`config.mk`:
```
export PLATFORM = asap7
export DESIGN_NAME = izh_neuron_update
export DESIGN_NICKNAME = d
export VERILOG_FILES = /design/src/rtl/izh_fixed_pkg.sv /design/src/rtl/izh_neuron_update_fixed_mult.sv /design/src/rtl/izh_neuron_update.sv
export SDC_FILE = /design/constraint.sdc
export NUM_CORES = 2
export LEC_CHECK = 0
export ABC_AREA = 1
export BUFFER_PORTS_ARGS = -buffer_cell BUFx2_ASAP7_75t_R
export CAP_MARGIN = 0
export CORE_MARGIN = 2
export CORE_UTILIZATION = 58
export CORNER = TC
export DETAILED_ROUTE_END_ITERATION = 10
export PLACE_DENSITY_LB_ADDON = 0.3
export RECOVER_POWER = 100
export REMOVE_ABC_BUFFERS = 1
export SLEW_MARGIN = 0
export SYNTH_ARGS = -nofsm -noshare
export SYNTH_HDL_FRONTEND = slang
export SYNTH_SLANG_ARGS = --single-unit
```
`constraint.sdc`:
```
# times in ps, capacitances in fF
create_clock -name clk -period 2310 [get_ports clk]
set_clock_uncertainty 20 [all_clocks]
set_input_delay 231 -clock clk [delete_from_list [all_inputs] [get_ports clk]]
set_output_delay 231 -clock clk [all_outputs]
set_load 10 [all_outputs]
```
`src/rtl/izh_fixed_pkg.sv`:
```
// Shared number format, FSM state encoding and sign-magnitude helpers for the
// Izhikevich update datapath (17-bit sign-magnitude, Q9.7 magnitude).
package izh_fixed_pkg;

  localparam int SM_W   = 17;
  localparam int MAG_W  = 16;
  localparam int FRAC_W = 7;
  localparam int ACC_W  = 19;
  // Six-term sums are accumulated with three guard bits so they never wrap
  // before the single final saturation.
  localparam int SUM_W  = ACC_W + 3;

  localparam logic [SM_W-1:0] K_SQ_DEF     = 17'h0001A;
  localparam logic [SM_W-1:0] C_FIVE_DEF   = 17'h00280;
  localparam logic [SM_W-1:0] C_140_DEF    = 17'h04600;
  localparam logic [SM_W-1:0] V_THRESH_DEF = 17'h00F00;

  typedef enum logic [2:0] {
    S_IDLE, S_M_KV, S_M_WW, S_M_5V, S_M_BV, S_M_AW, S_SUM, S_DONE
  } state_t;

  typedef struct packed {
    logic            ovf;
    logic [SM_W-1:0] val;
  } sat_t;

  function automatic logic signed [ACC_W-1:0] sm_to_tc(input logic [SM_W-1:0] x);
    logic signed [ACC_W-1:0] m;
    m = signed'({{(ACC_W-MAG_W){1'b0}}, x[MAG_W-1:0]});
    return x[SM_W-1] ? -m : m;
  endfunction

  // Saturate a two's complement value to sign-magnitude; zero is always +0.
  function automatic sat_t tc_to_sm_sat(input logic signed [SUM_W-1:0] x);
    sat_t             r;
    logic [SUM_W-1:0] mag;
    mag = x[SUM_W-1] ? unsigned'(-x) : unsigned'(x);
    r.ovf = |mag[SUM_W-1:MAG_W];
    r.val[MAG_W-1:0] = r.ovf ? {MAG_W{1'b1}} : mag[MAG_W-1:0];
    r.val[SM_W-1] = x[SUM_W-1];
    return r;
  endfunction

  // Saturating sign-magnitude subtract a - b.
  function automatic logic [SM_W-1:0] sm_sub_sat(input logic [SM_W-1:0] a,
                                                 input logic [SM_W-1:0] b);
    logic signed [SUM_W-1:0] d;
    logic [SUM_W-1:0]        mag;
    logic [SM_W-1:0]         r;
    d   = SUM_W'(sm_to_tc(a)) - SUM_W'(sm_to_tc(b));
    mag = d[SUM_W-1] ? unsigned'(-d) : unsigned'(d);
    r[MAG_W-1:0] = (|mag[SUM_W-1:MAG_W]) ? {MAG_W{1'b1}} : mag[MAG_W-1:0];
    r[SM_W-1] = d[SUM_W-1];
    return r;
  endfunction

endpackage

```
`src/rtl/izh_neuron_update_fixed_mult.sv`:
```
// Combinational sign-magnitude Q9.7 multiplier: truncates the fraction and
// saturates the magnitude, flagging integer overflow and lost fraction bits.
module fixed_mult
  import izh_fixed_pkg::*;
(
  input  logic [SM_W-1:0] i_a,
  input  logic [SM_W-1:0] i_b,
  output logic [SM_W-1:0] o_p,
  output logic            o_clip_int,
  output logic            o_clip_frac
);

  logic [2*MAG_W-1:0] w_full;
  logic [MAG_W-1:0]   w_mag;

  assign w_full      = {{MAG_W{1'b0}}, i_a[MAG_W-1:0]} * {{MAG_W{1'b0}}, i_b[MAG_W-1:0]};
  assign o_clip_int  = |w_full[2*MAG_W-1:MAG_W+FRAC_W];
  assign o_clip_frac = |w_full[FRAC_W-1:0];
  assign w_mag       = o_clip_int ? {MAG_W{1'b1}} : w_full[MAG_W+FRAC_W-1:FRAC_W];
  assign o_p         = {(i_a[SM_W-1] ^ i_b[SM_W-1]) & (|w_mag), w_mag};

endmodule

```
`src/rtl/izh_neuron_update.sv`:
```
// Sequential Izhikevich neuron update: one shared multiplier is stepped over
// five products, then v' and u' are summed, saturated and spike-tested.
module izh_neuron_update
  import izh_fixed_pkg::*;
#(
  parameter logic [SM_W-1:0] V_THRESH = V_THRESH_DEF,
  parameter logic [SM_W-1:0] K_SQ     = K_SQ_DEF,
  parameter logic [SM_W-1:0] C_FIVE   = C_FIVE_DEF,
  parameter logic [SM_W-1:0] C_140    = C_140_DEF
) (
  input  logic            clk,
  input  logic            rst,
  input  logic            start,
  input  logic [SM_W-1:0] v_in,
  input  logic [SM_W-1:0] u_in,
  input  logic [SM_W-1:0] i_in,
  input  logic [SM_W-1:0] a,
  input  logic [SM_W-1:0] b,
  input  logic [SM_W-1:0] c,
  input  logic [SM_W-1:0] d,
  output logic            busy,
  output logic            done,
  output logic [SM_W-1:0] v_out,
  output logic [SM_W-1:0] u_out,
  output logic            spike,
  output logic            clip
);

  state_t          r_state;
  logic [SM_W-1:0] r_v, r_u, r_i, r_a, r_b, r_c, r_d;
  logic [SM_W-1:0] r_w, r_w2, r_v5, r_bv, r_du;

  logic [SM_W-1:0]         w_ma, w_mb, w_p;
  logic                    w_clip_int, w_clip_frac_unused;
  logic signed [SUM_W-1:0] w_vn_acc, w_un_acc, w_ud_acc;
  sat_t                    w_vn_s, w_un_s, w_ud_s;
  logic                    w_spike;

  function automatic logic signed [SUM_W-1:0] ext(input logic [SM_W-1:0] x);
    return SUM_W'(sm_to_tc(x));
  endfunction

  fixed_mult u_mult (
    .i_a         (w_ma),
    .i_b         (w_mb),
    .o_p         (w_p),
    .o_clip_int  (w_clip_int),
    .o_clip_frac (w_clip_frac_unused)
  );

  // Operand mux: select the multiplier inputs for the current product state.
  always_comb begin
    w_ma = '0;
    w_mb = '0;
    case (r_state)
      S_M_KV: begin w_ma = K_SQ;   w_mb = r_v; end
      S_M_WW: begin w_ma = r_w;    w_mb = r_w; end
      S_M_5V: begin w_ma = C_FIVE; w_mb = r_v; end
      S_M_BV: begin w_ma = r_b;    w_mb = r_v; end
      S_M_AW: begin w_ma = r_a;    w_mb = sm_sub_sat(r_bv, r_u); end
      default: ;
    endcase
  end

  // SUM stage: exact two's complement sums, each saturated once, then spike test.
  always_comb begin
    w_vn_acc = ext(r_v) + ext(r_w2) + ext(r_v5) + ext(C_140) - ext(r_u) + ext(r_i);
    w_un_acc = ext(r_u) + ext(r_du);
    w_ud_acc = w_un_acc + ext(r_d);
    w_vn_s   = tc_to_sm_sat(w_vn_acc);
    w_un_s   = tc_to_sm_sat(w_un_acc);
    w_ud_s   = tc_to_sm_sat(w_ud_acc);
    w_spike  = !w_vn_s.val[SM_W-1] && (w_vn_s.val[MAG_W-1:0] >= V_THRESH[MAG_W-1:0]);
  end

  // Control FSM and datapath registers, one cycle per state.
  always_ff @(posedge clk) begin
    if (rst) begin
      r_state <= S_IDLE;
      busy  <= 1'b0;
      done  <= 1'b0;
      spike <= 1'b0;
      clip  <= 1'b0;
      v_out <= '0;
      u_out <= '0;
      r_v <= '0; r_u <= '0; r_i <= '0; r_a <= '0; r_b <= '0; r_c <= '0; r_d <= '0;
      r_w <= '0; r_w2 <= '0; r_v5 <= '0; r_bv <= '0; r_du <= '0;
    end else begin
      case (r_state)
        S_IDLE: begin
          done <= 1'b0;
          if (start) begin
            r_v <= v_in; r_u <= u_in; r_i <= i_in;
            r_a <= a; r_b <= b; r_c <= c; r_d <= d;
            clip    <= 1'b0;
            busy    <= 1'b1;
            r_state <= S_M_KV;
          end
        end
        S_M_KV: begin r_w  <= w_p; clip <= clip | w_clip_int; r_state <= S_M_WW; end
        S_M_WW: begin r_w2 <= w_p; clip <= clip | w_clip_int; r_state <= S_M_5V; end
        S_M_5V: begin r_v5 <= w_p; clip <= clip | w_clip_int; r_state <= S_M_BV; end
        S_M_BV: begin r_bv <= w_p; clip <= clip | w_clip_int; r_state <= S_M_AW; end
        S_M_AW: begin r_du <= w_p; clip <= clip | w_clip_int; r_state <= S_SUM;  end
        S_SUM: begin
          spike <= w_spike;
          if (w_spike) begin
            v_out <= r_c;
            u_out <= w_ud_s.val;
            clip  <= clip | w_vn_s.ovf | w_ud_s.ovf;
          end else begin
            v_out <= w_vn_s.val;
            u_out <= w_un_s.val;
            clip  <= clip | w_vn_s.ovf | w_un_s.ovf;
          end
          done    <= 1'b1;
          r_state <= S_DONE;
        end
        S_DONE: begin
          done    <= 1'b0;
          busy    <= 1'b0;
          r_state <= S_IDLE;
        end
        default: r_state <= S_IDLE;
      endcase
    end
  end

endmodule

```
======== Word level (Yosys, flattened, before mapping) ========
Cells that the tools add are included.
cells by class
  add/sub/neg operators ................... 20
  multiply operators ...................... 1
  divide/modulo/power cells ............... 0
  order comparisons ....................... 1
  eq/ne operators ......................... 8
  shift-type cells ........................ 0
  muxes and demuxes ....................... 29
  bitwise gates (word level) .............. 6
  reductions and logical operators ........ 18
operators by type and width
  operator                  count
  $mux W19                  8
  $neg A16 Y19              8
  $mux W22                  4
  $pmux W17 S5              1
  $mux W16                  5
  $pmux W17 S3              1
  $neg A20 Y22              2
  $add A20 B19 Y21          2
  $add A19 B19 Y20          2
  $mux W17                  2
  $mul A16 B16 Y32          1
  $pmux W3 S8               1
  $reduce_or A6 Y1          4
  $add A21 B16 Y22 const B  1
  $add A22 B19 Y22          1
  $neg A21 Y22              1
  $neg A22 Y22              1
  $sub A22 B19 Y22          1
  $sub A19 B19 Y20          1
  $ge A16 B12 Y1 const B    1
  $reduce_or A16 Y1         1
  $eq A3 B3 Y1 const B      4
  $reduce_or A9 Y1          1
  $eq A3 B2 Y1 const B      2
  other kinds (18)          27
word-level totals
  bits in registers ....................... 245
  latch bits .............................. 0
  memory bits (writable) .................. 0
  ROM bits ................................ 0
  input port bits ......................... 122
  output and inout port bits .............. 38
  word-level logic and storage cells ...... 102
  memories kept ........................... 0

======== Depth between registers and ports, before layout ========
  depth after elaboration ................. 15
  depth in mapped cells ................... 69
  gate-level depth less buffers ........... 67

======== Cells and area by module ========
A second synthesis with hierarchy kept.
second synthesis, totals
  cells, all modules ...................... 3871
  area, all modules ....................... 438.508 µm²
modules (own cells, without submodules)
  module             instances  cells an instance  area each (µm²)  seq. area each (µm²)
  izh_neuron_update  1          2567               305.247          71.442
  fixed_mult         1          1304               133.261          0.000

======== Least setup slack after synthesis ========
No wires, ideal clock.
  path kind ............................... register to register
  start ................................... register r_u[16]
  end ..................................... register r_bv[0]
  library setup time ...................... 21.2 ps
  arrival ................................. 1711.0 ps
  data required time ...................... 2268.8 ps
  slack ................................... 557.8 ps
  cell stages (with the launch flop) ...... 65
  buffers on the path ..................... 2
  clock period less this slack ............ 1752.2 ps
  path through ............................ DFFHQNx1 INVx1 NOR2x1 AOI21x1 INVx3 FAx1 INVx1 NOR3x1 OAI21x1 OAI21x1 AOI21x1 OAI21x1 AND3x1 OA21x2 AO21x1 FAx1 INVx1 OAI21x1 [... 29 more ...] XOR2x2 OA211x2 NAND2x1 AOI21x1 OAI21x1 AOI21x1 NAND2x1 AOI21x1 NAND2x1 NOR2x1 NAND2x1 AOI21x1 NAND2x2 NOR2x2 NAND2x2 BUFx12f NOR2x2 AOI21x1
between the ends
  cells in the longest elaborated chain, start to end .. 10
ends and longest elaborated chain
  what                    RTL line                            source
  from (decl)             izh_neuron_update.sv:30             logic [SM_W-1:0] r_v, r_u, r_i, r_a, r_b, r_c, r_d;
  from (signal assigned)  izh_neuron_update.sv:93             r_v <= v_in; r_u <= u_in; r_i <= i_in;
  $mux W19 *              izh_fixed_pkg.sv:30                 return x[SM_W-1] ? -m : m;
  $sub A19 B19 Y20 *      izh_fixed_pkg.sv:50                 d = SUM_W'(sm_to_tc(a)) - SUM_W'(sm_to_tc(b));
  $neg A20 Y22            izh_fixed_pkg.sv:51                 mag = d[SUM_W-1] ? unsigned'(-d) : unsigned'(d);
  $mux W22 *              izh_fixed_pkg.sv:51
  $reduce_or A6 Y1        izh_fixed_pkg.sv:52                 r[MAG_W-1:0] = (|mag[SUM_W-1:MAG_W]) ? {MAG_W{1'b1}} : mag[MAG_W-1:0];
  $mux W16 *              izh_fixed_pkg.sv:52
  $pmux W17 S3 *          izh_neuron_update.sv:55             case (r_state)
  $mul A16 B16 Y32 *      izh_neuron_update_fixed_mult.sv:16  assign w_full = {{MAG_W{1'b0}}, i_a[MAG_W-1:0]} * {{MAG_W{1'b0}}, i_b[MAG_W-1:0]};
  $reduce_or A9 Y1        izh_neuron_update_fixed_mult.sv:17  assign o_clip_int = |w_full[2*MAG_W-1:MAG_W+FRAC_W];
  $mux W16 *              izh_neuron_update_fixed_mult.sv:19  assign w_mag = o_clip_int ? {MAG_W{1'b1}} : w_full[MAG_W+FRAC_W-1:FRAC_W];
  to (signal assigned)    izh_neuron_update.sv:87             r_w <= '0; r_w2 <= '0; r_v5 <= '0; r_bv <= '0; r_du <= '0;
  to (signal assigned)    izh_neuron_update.sv:103            S_M_BV: begin r_bv <= w_p; clip <= clip | w_clip_int; r_state <= S_M_AW; end
  to (decl)               izh_neuron_update.sv:31             logic [SM_W-1:0] r_w, r_w2, r_v5, r_bv, r_du;
Every way passes the cells marked *; elsewhere a longest branch is shown, timed or not.
A chain may end at the register's enable or synchronous reset.

======== Final worst setup path ========
  start ................................... register r_u[16]
  end ..................................... register r_w[4]
between the ends
  cells in the longest elaborated chain, start to end .. 10
ends and longest elaborated chain
  what                  RTL line                            source
  $mux W19 *            izh_fixed_pkg.sv:30
  $sub A19 B19 Y20 *    izh_fixed_pkg.sv:50
  $neg A20 Y22          izh_fixed_pkg.sv:51
  $mux W22 *            izh_fixed_pkg.sv:51
  $reduce_or A6 Y1      izh_fixed_pkg.sv:52
  $mux W16 *            izh_fixed_pkg.sv:52
  $pmux W17 S3 *        izh_neuron_update.sv:55
  $mul A16 B16 Y32 *    izh_neuron_update_fixed_mult.sv:16
  $reduce_or A9 Y1      izh_neuron_update_fixed_mult.sv:17
  $mux W16 *            izh_neuron_update_fixed_mult.sv:19
  to (signal assigned)  izh_neuron_update.sv:87
  to (signal assigned)  izh_neuron_update.sv:100            S_M_KV: begin r_w <= w_p; clip <= clip | w_clip_int; r_state <= S_M_WW; end
  to (decl)             izh_neuron_update.sv:31
Marked as above.

==> out/qor.csv <==
stage;metric;value;unit
synthesis;post-synth-top-area-cell;DFFHQNx1;
placement;portBuffers;159;
setup_path;crit_slowest_cell;DFFHQNx1;
timing;fin_setup_tns;0;ps
timing;report.final.hold_viol_count;0;
layout;finish.net_count;3951;
min_path;min_path_type;flip-flop to flip-flop;
die;die_h;30.88;µm
power;ir_worst_vdd;2259;µV
clock_network;clock_latency;95;ps
power;power_density;2177;nW/µm²
die;design.core.area;708.7;µm²
clock_network;cts.reportedPaths.clkPinSlew;18;ps
global_route;grt_usage;11.32;%
die;die_area;953.6;µm²
timing;grt_setup_unrepaired;false;
timing;layout_min_cycle_time;2110;ps
clock_network;clock_sink_count;244;
layout;drive_gt1_share;33.82;%
timing;min_period_over_period;91.34;%
route;dr.first_iter.drc_count;661;
timing;worstMarginPinSlew;387.2;ps
route;via_count;29120;
timing;finalMaxSlewViolations;60;
setup_path;required;2362;ps
global_route;grt_max_degree;82;
die;start_util;59.14;%
setup_path;critical_path.n_buffers_inverters;8;
clock_network;cts_made_buffers;17;
synthesis;synth.lib_cells_used.distinct;44;
run_status;status;finished with violations;
synthesis;syn_inst;3585;
synthesis;synth-warning-count;1;
placement;place.gp.congestion;0.6117;
layout;regArea;71.15;µm²
route;drc_errors;0;
placement;hpwl_after_detailed_placement;7507;µm
global_route;gr-total-overflow;0;
route;m4_length;1244;µm
setup_path;critical_path.max_stage_delay;110;ps
layout;final.fill_count;3951;
synthesis;async_flop_share;0;%
placement;pre_cts_ws;250.4;ps
setup_path;crit_top_cell;AOI21x1;
route;totalWireLength;9227;µm
synthesis;syn-mean-instance-area;0.1169;µm²
synthesis;yosys.cell_count.top_type;INVx1;
setup_path;type_of_element_capturing_the_critical_path;flip-flop;
layout;syn2layout_area_growth;3.493;%
route;wl_m2;3489;µm
clock_network;cts_resized;0;
layout;multiInputGateArea;310.6;µm²
timing;finalSetupViolCount;0;
global_route;grt_first_pass_wirelength;14210;µm
clock_network;cts_hold_buffers;0;
setup_path;critical_setup_path_kind;flip-flop to flip-flop;
die;rows;98;
route;route.m3.wl;4316;µm
setup_path;worst_ep_arrival_time;2162;ps
route;wl_per_cell;2.378;µm
timing;slew_headroom;-21.00;%
die;pin_count;160;
synthesis;top_ff_cell_synth;DFFHQNx1;
synthesis;post-synth-top-area-fraction;16.98;%
layout;antenna-diode-count;0;
route;detail_route.first_pass.iterations;4;
clock_network;cts-htree-levels;1;
synthesis;ys_top_cells_by_count;INVx1 (549), XOR2x2 (352), NOR2x1 (329);
synthesis;synth.cell_area;419.1;µm²
setup_path;crit_fanout;15;
synthesis;ys_top_cells_by_area;DFFHQNx1 (17%), XOR2x2 (13%), FAx1 (10%);
setup_path;crit_family;compound AO/OA/AOI/OAI gates;
route;number_of_vias_per_cell_after_detailed_routing;7.506;
clock_network;cts_tree;done;
job;max_cap_violations;0;
die;die_w;30.88;µm
clock_network;postCtsSetupRepairBufs;0;
global_route;first_global_vias;26440;
route;detail-route-antenna-nets;0;
clock_network;clock_tree.root_cell;BUFx8;
timing;final_critical_path_setup_slack;200.0;ps
setup_path;startpoint_type;flip-flop;
synthesis;yosysSeqAreaShare;16.98;%
synthesis;ffs_latches_synth;244;
timing;maxClockFrequency;473.9;MHz
power;leakage_power_summed_over_all_cells;406.4;nW
run_status;violations;slew limit;
clock_network;cts-root-to-sink-buffers;3;
==> layer usage <==
| metal | share of wire, % | vias to the layer above | global-route usage, % |
|---|---|---|---|
| M6 | 0 | 0 | 0 |
| M5 | 1.9 | 2 | 1.471 |
| M4 | 13 | 151 | 3.621 |
| M1 | - | 11030 | - |
| M2 | 38 | 16150 | 28.09 |
| M3 | 47 | 1796 | 21.99 |
| M7 | 0 | - | 0 |
==> registers in the layout, indices dropped and copies added (netlist names), 16 cells and up <==
name	flops
r_c	17
r_u	17
r_v	17
u_out	17
r_i	17
r_d	17
r_bv	17
r_v5	17
v_out	17
r_w	16
r_du	17
r_w2	17
r_b	17
r_a	17
==> through the flow <==
step / hold slack, ps / util, % / total power [mW] / std cells / area, µm²
6_report: 39.25 / 61.21 / 0.9442 / 3880 / 433.8
5_1_grt: 40.95 / 61.21 / 0.9780 / 3880 / 433.8
4_1_cts: 39.47 / 61.34 / 0.9459 / 3880 / 434.7
3_5_place_dp: 39.23 / 60.33 / 0.8398 / 3850 / 427.5
3_3_place_gp: 38.69 / 60.33 / 0.8368 / 3850 / 427.5
2_1_floorplan: 35.75 / - / 0.7808 / 3427 / 407.2
==> cell families after synthesis <==
logic type / Yosys count / share of synthesized area, %
adders and majority gates: 213 / 10.25
buffers and inverters: 717 / 8.728
AOI/OAI and AO/OA: 873 / 22.60
DFF: 244 / 16.98
and+or+nand+nor: 1069 / 23.49
xor gates and xnor gates: 469 / 17.96
==> worst reg2reg max path: cells and delay by family, from the launching register on <==
family | cells | stage delay, ps
compound gates | 27 | 624
simple gates | 20 | 569
fa+ha+maj | 6 | 369
buf+inv | 8 | 292
flops | 1 | 110
xor+xnor | 3 | 106
==> path summary, 6_finish.rpt <==
path,cells after the start,start,slack (ps),end
worst max-delay path,64,r_u[16],200,r_w[4]
worst min-delay path,1,v_out[16],39,v_out[16]
worst min register to register,1,v_out[16],39,v_out[16]
worst max register to register,64,r_u[16],200,r_w[4]
==> report_power, final <==
group / switching [mW] / total [mW] / internal (mW) / leakage, nW
sequential: 0.0147 / 0.158 / 0.143 / 54.5
combinational: 0.367 / 0.679 / 0.312 / 342
clock: 0.0527 / 0.107 / 0.0546 / 10.3
total: 0.434 / 0.944 / 0.510 / 406
==> placed cells by master (no fill, tap or decap), drive strengths merged, types with 3 or more instances in the layout <==
master,instances
FA,206
AND4,3
OA21,101
AND3,59
NAND3,12
AND2,271
OAI21,93
XOR2,354
DFFHQN,244
AO221,16
NAND2,304
OR5,3
AO22,5
MAJ,7
AOI221,13
AOI211,4
NOR3,20
AO21,265
NOR2,347
OR3,27
INV,567
AOI21,200
AO32,45
OA211,125
XNOR2,115
BUF,197
OR2,16
OR4,6
==> cell type report <==
class / count / area share [%]
inverters: 559 / 5.667
flip-flops and latches: 244 / 16.40
well taps: 246 / 1.654
clock inverters: 10 / 0.3563
repair buffers: 177 / 3.008
multi-input cells: 2624 / 71.61
clock buffers: 20 / 1.301
Power figures use the tool's default switching activity.
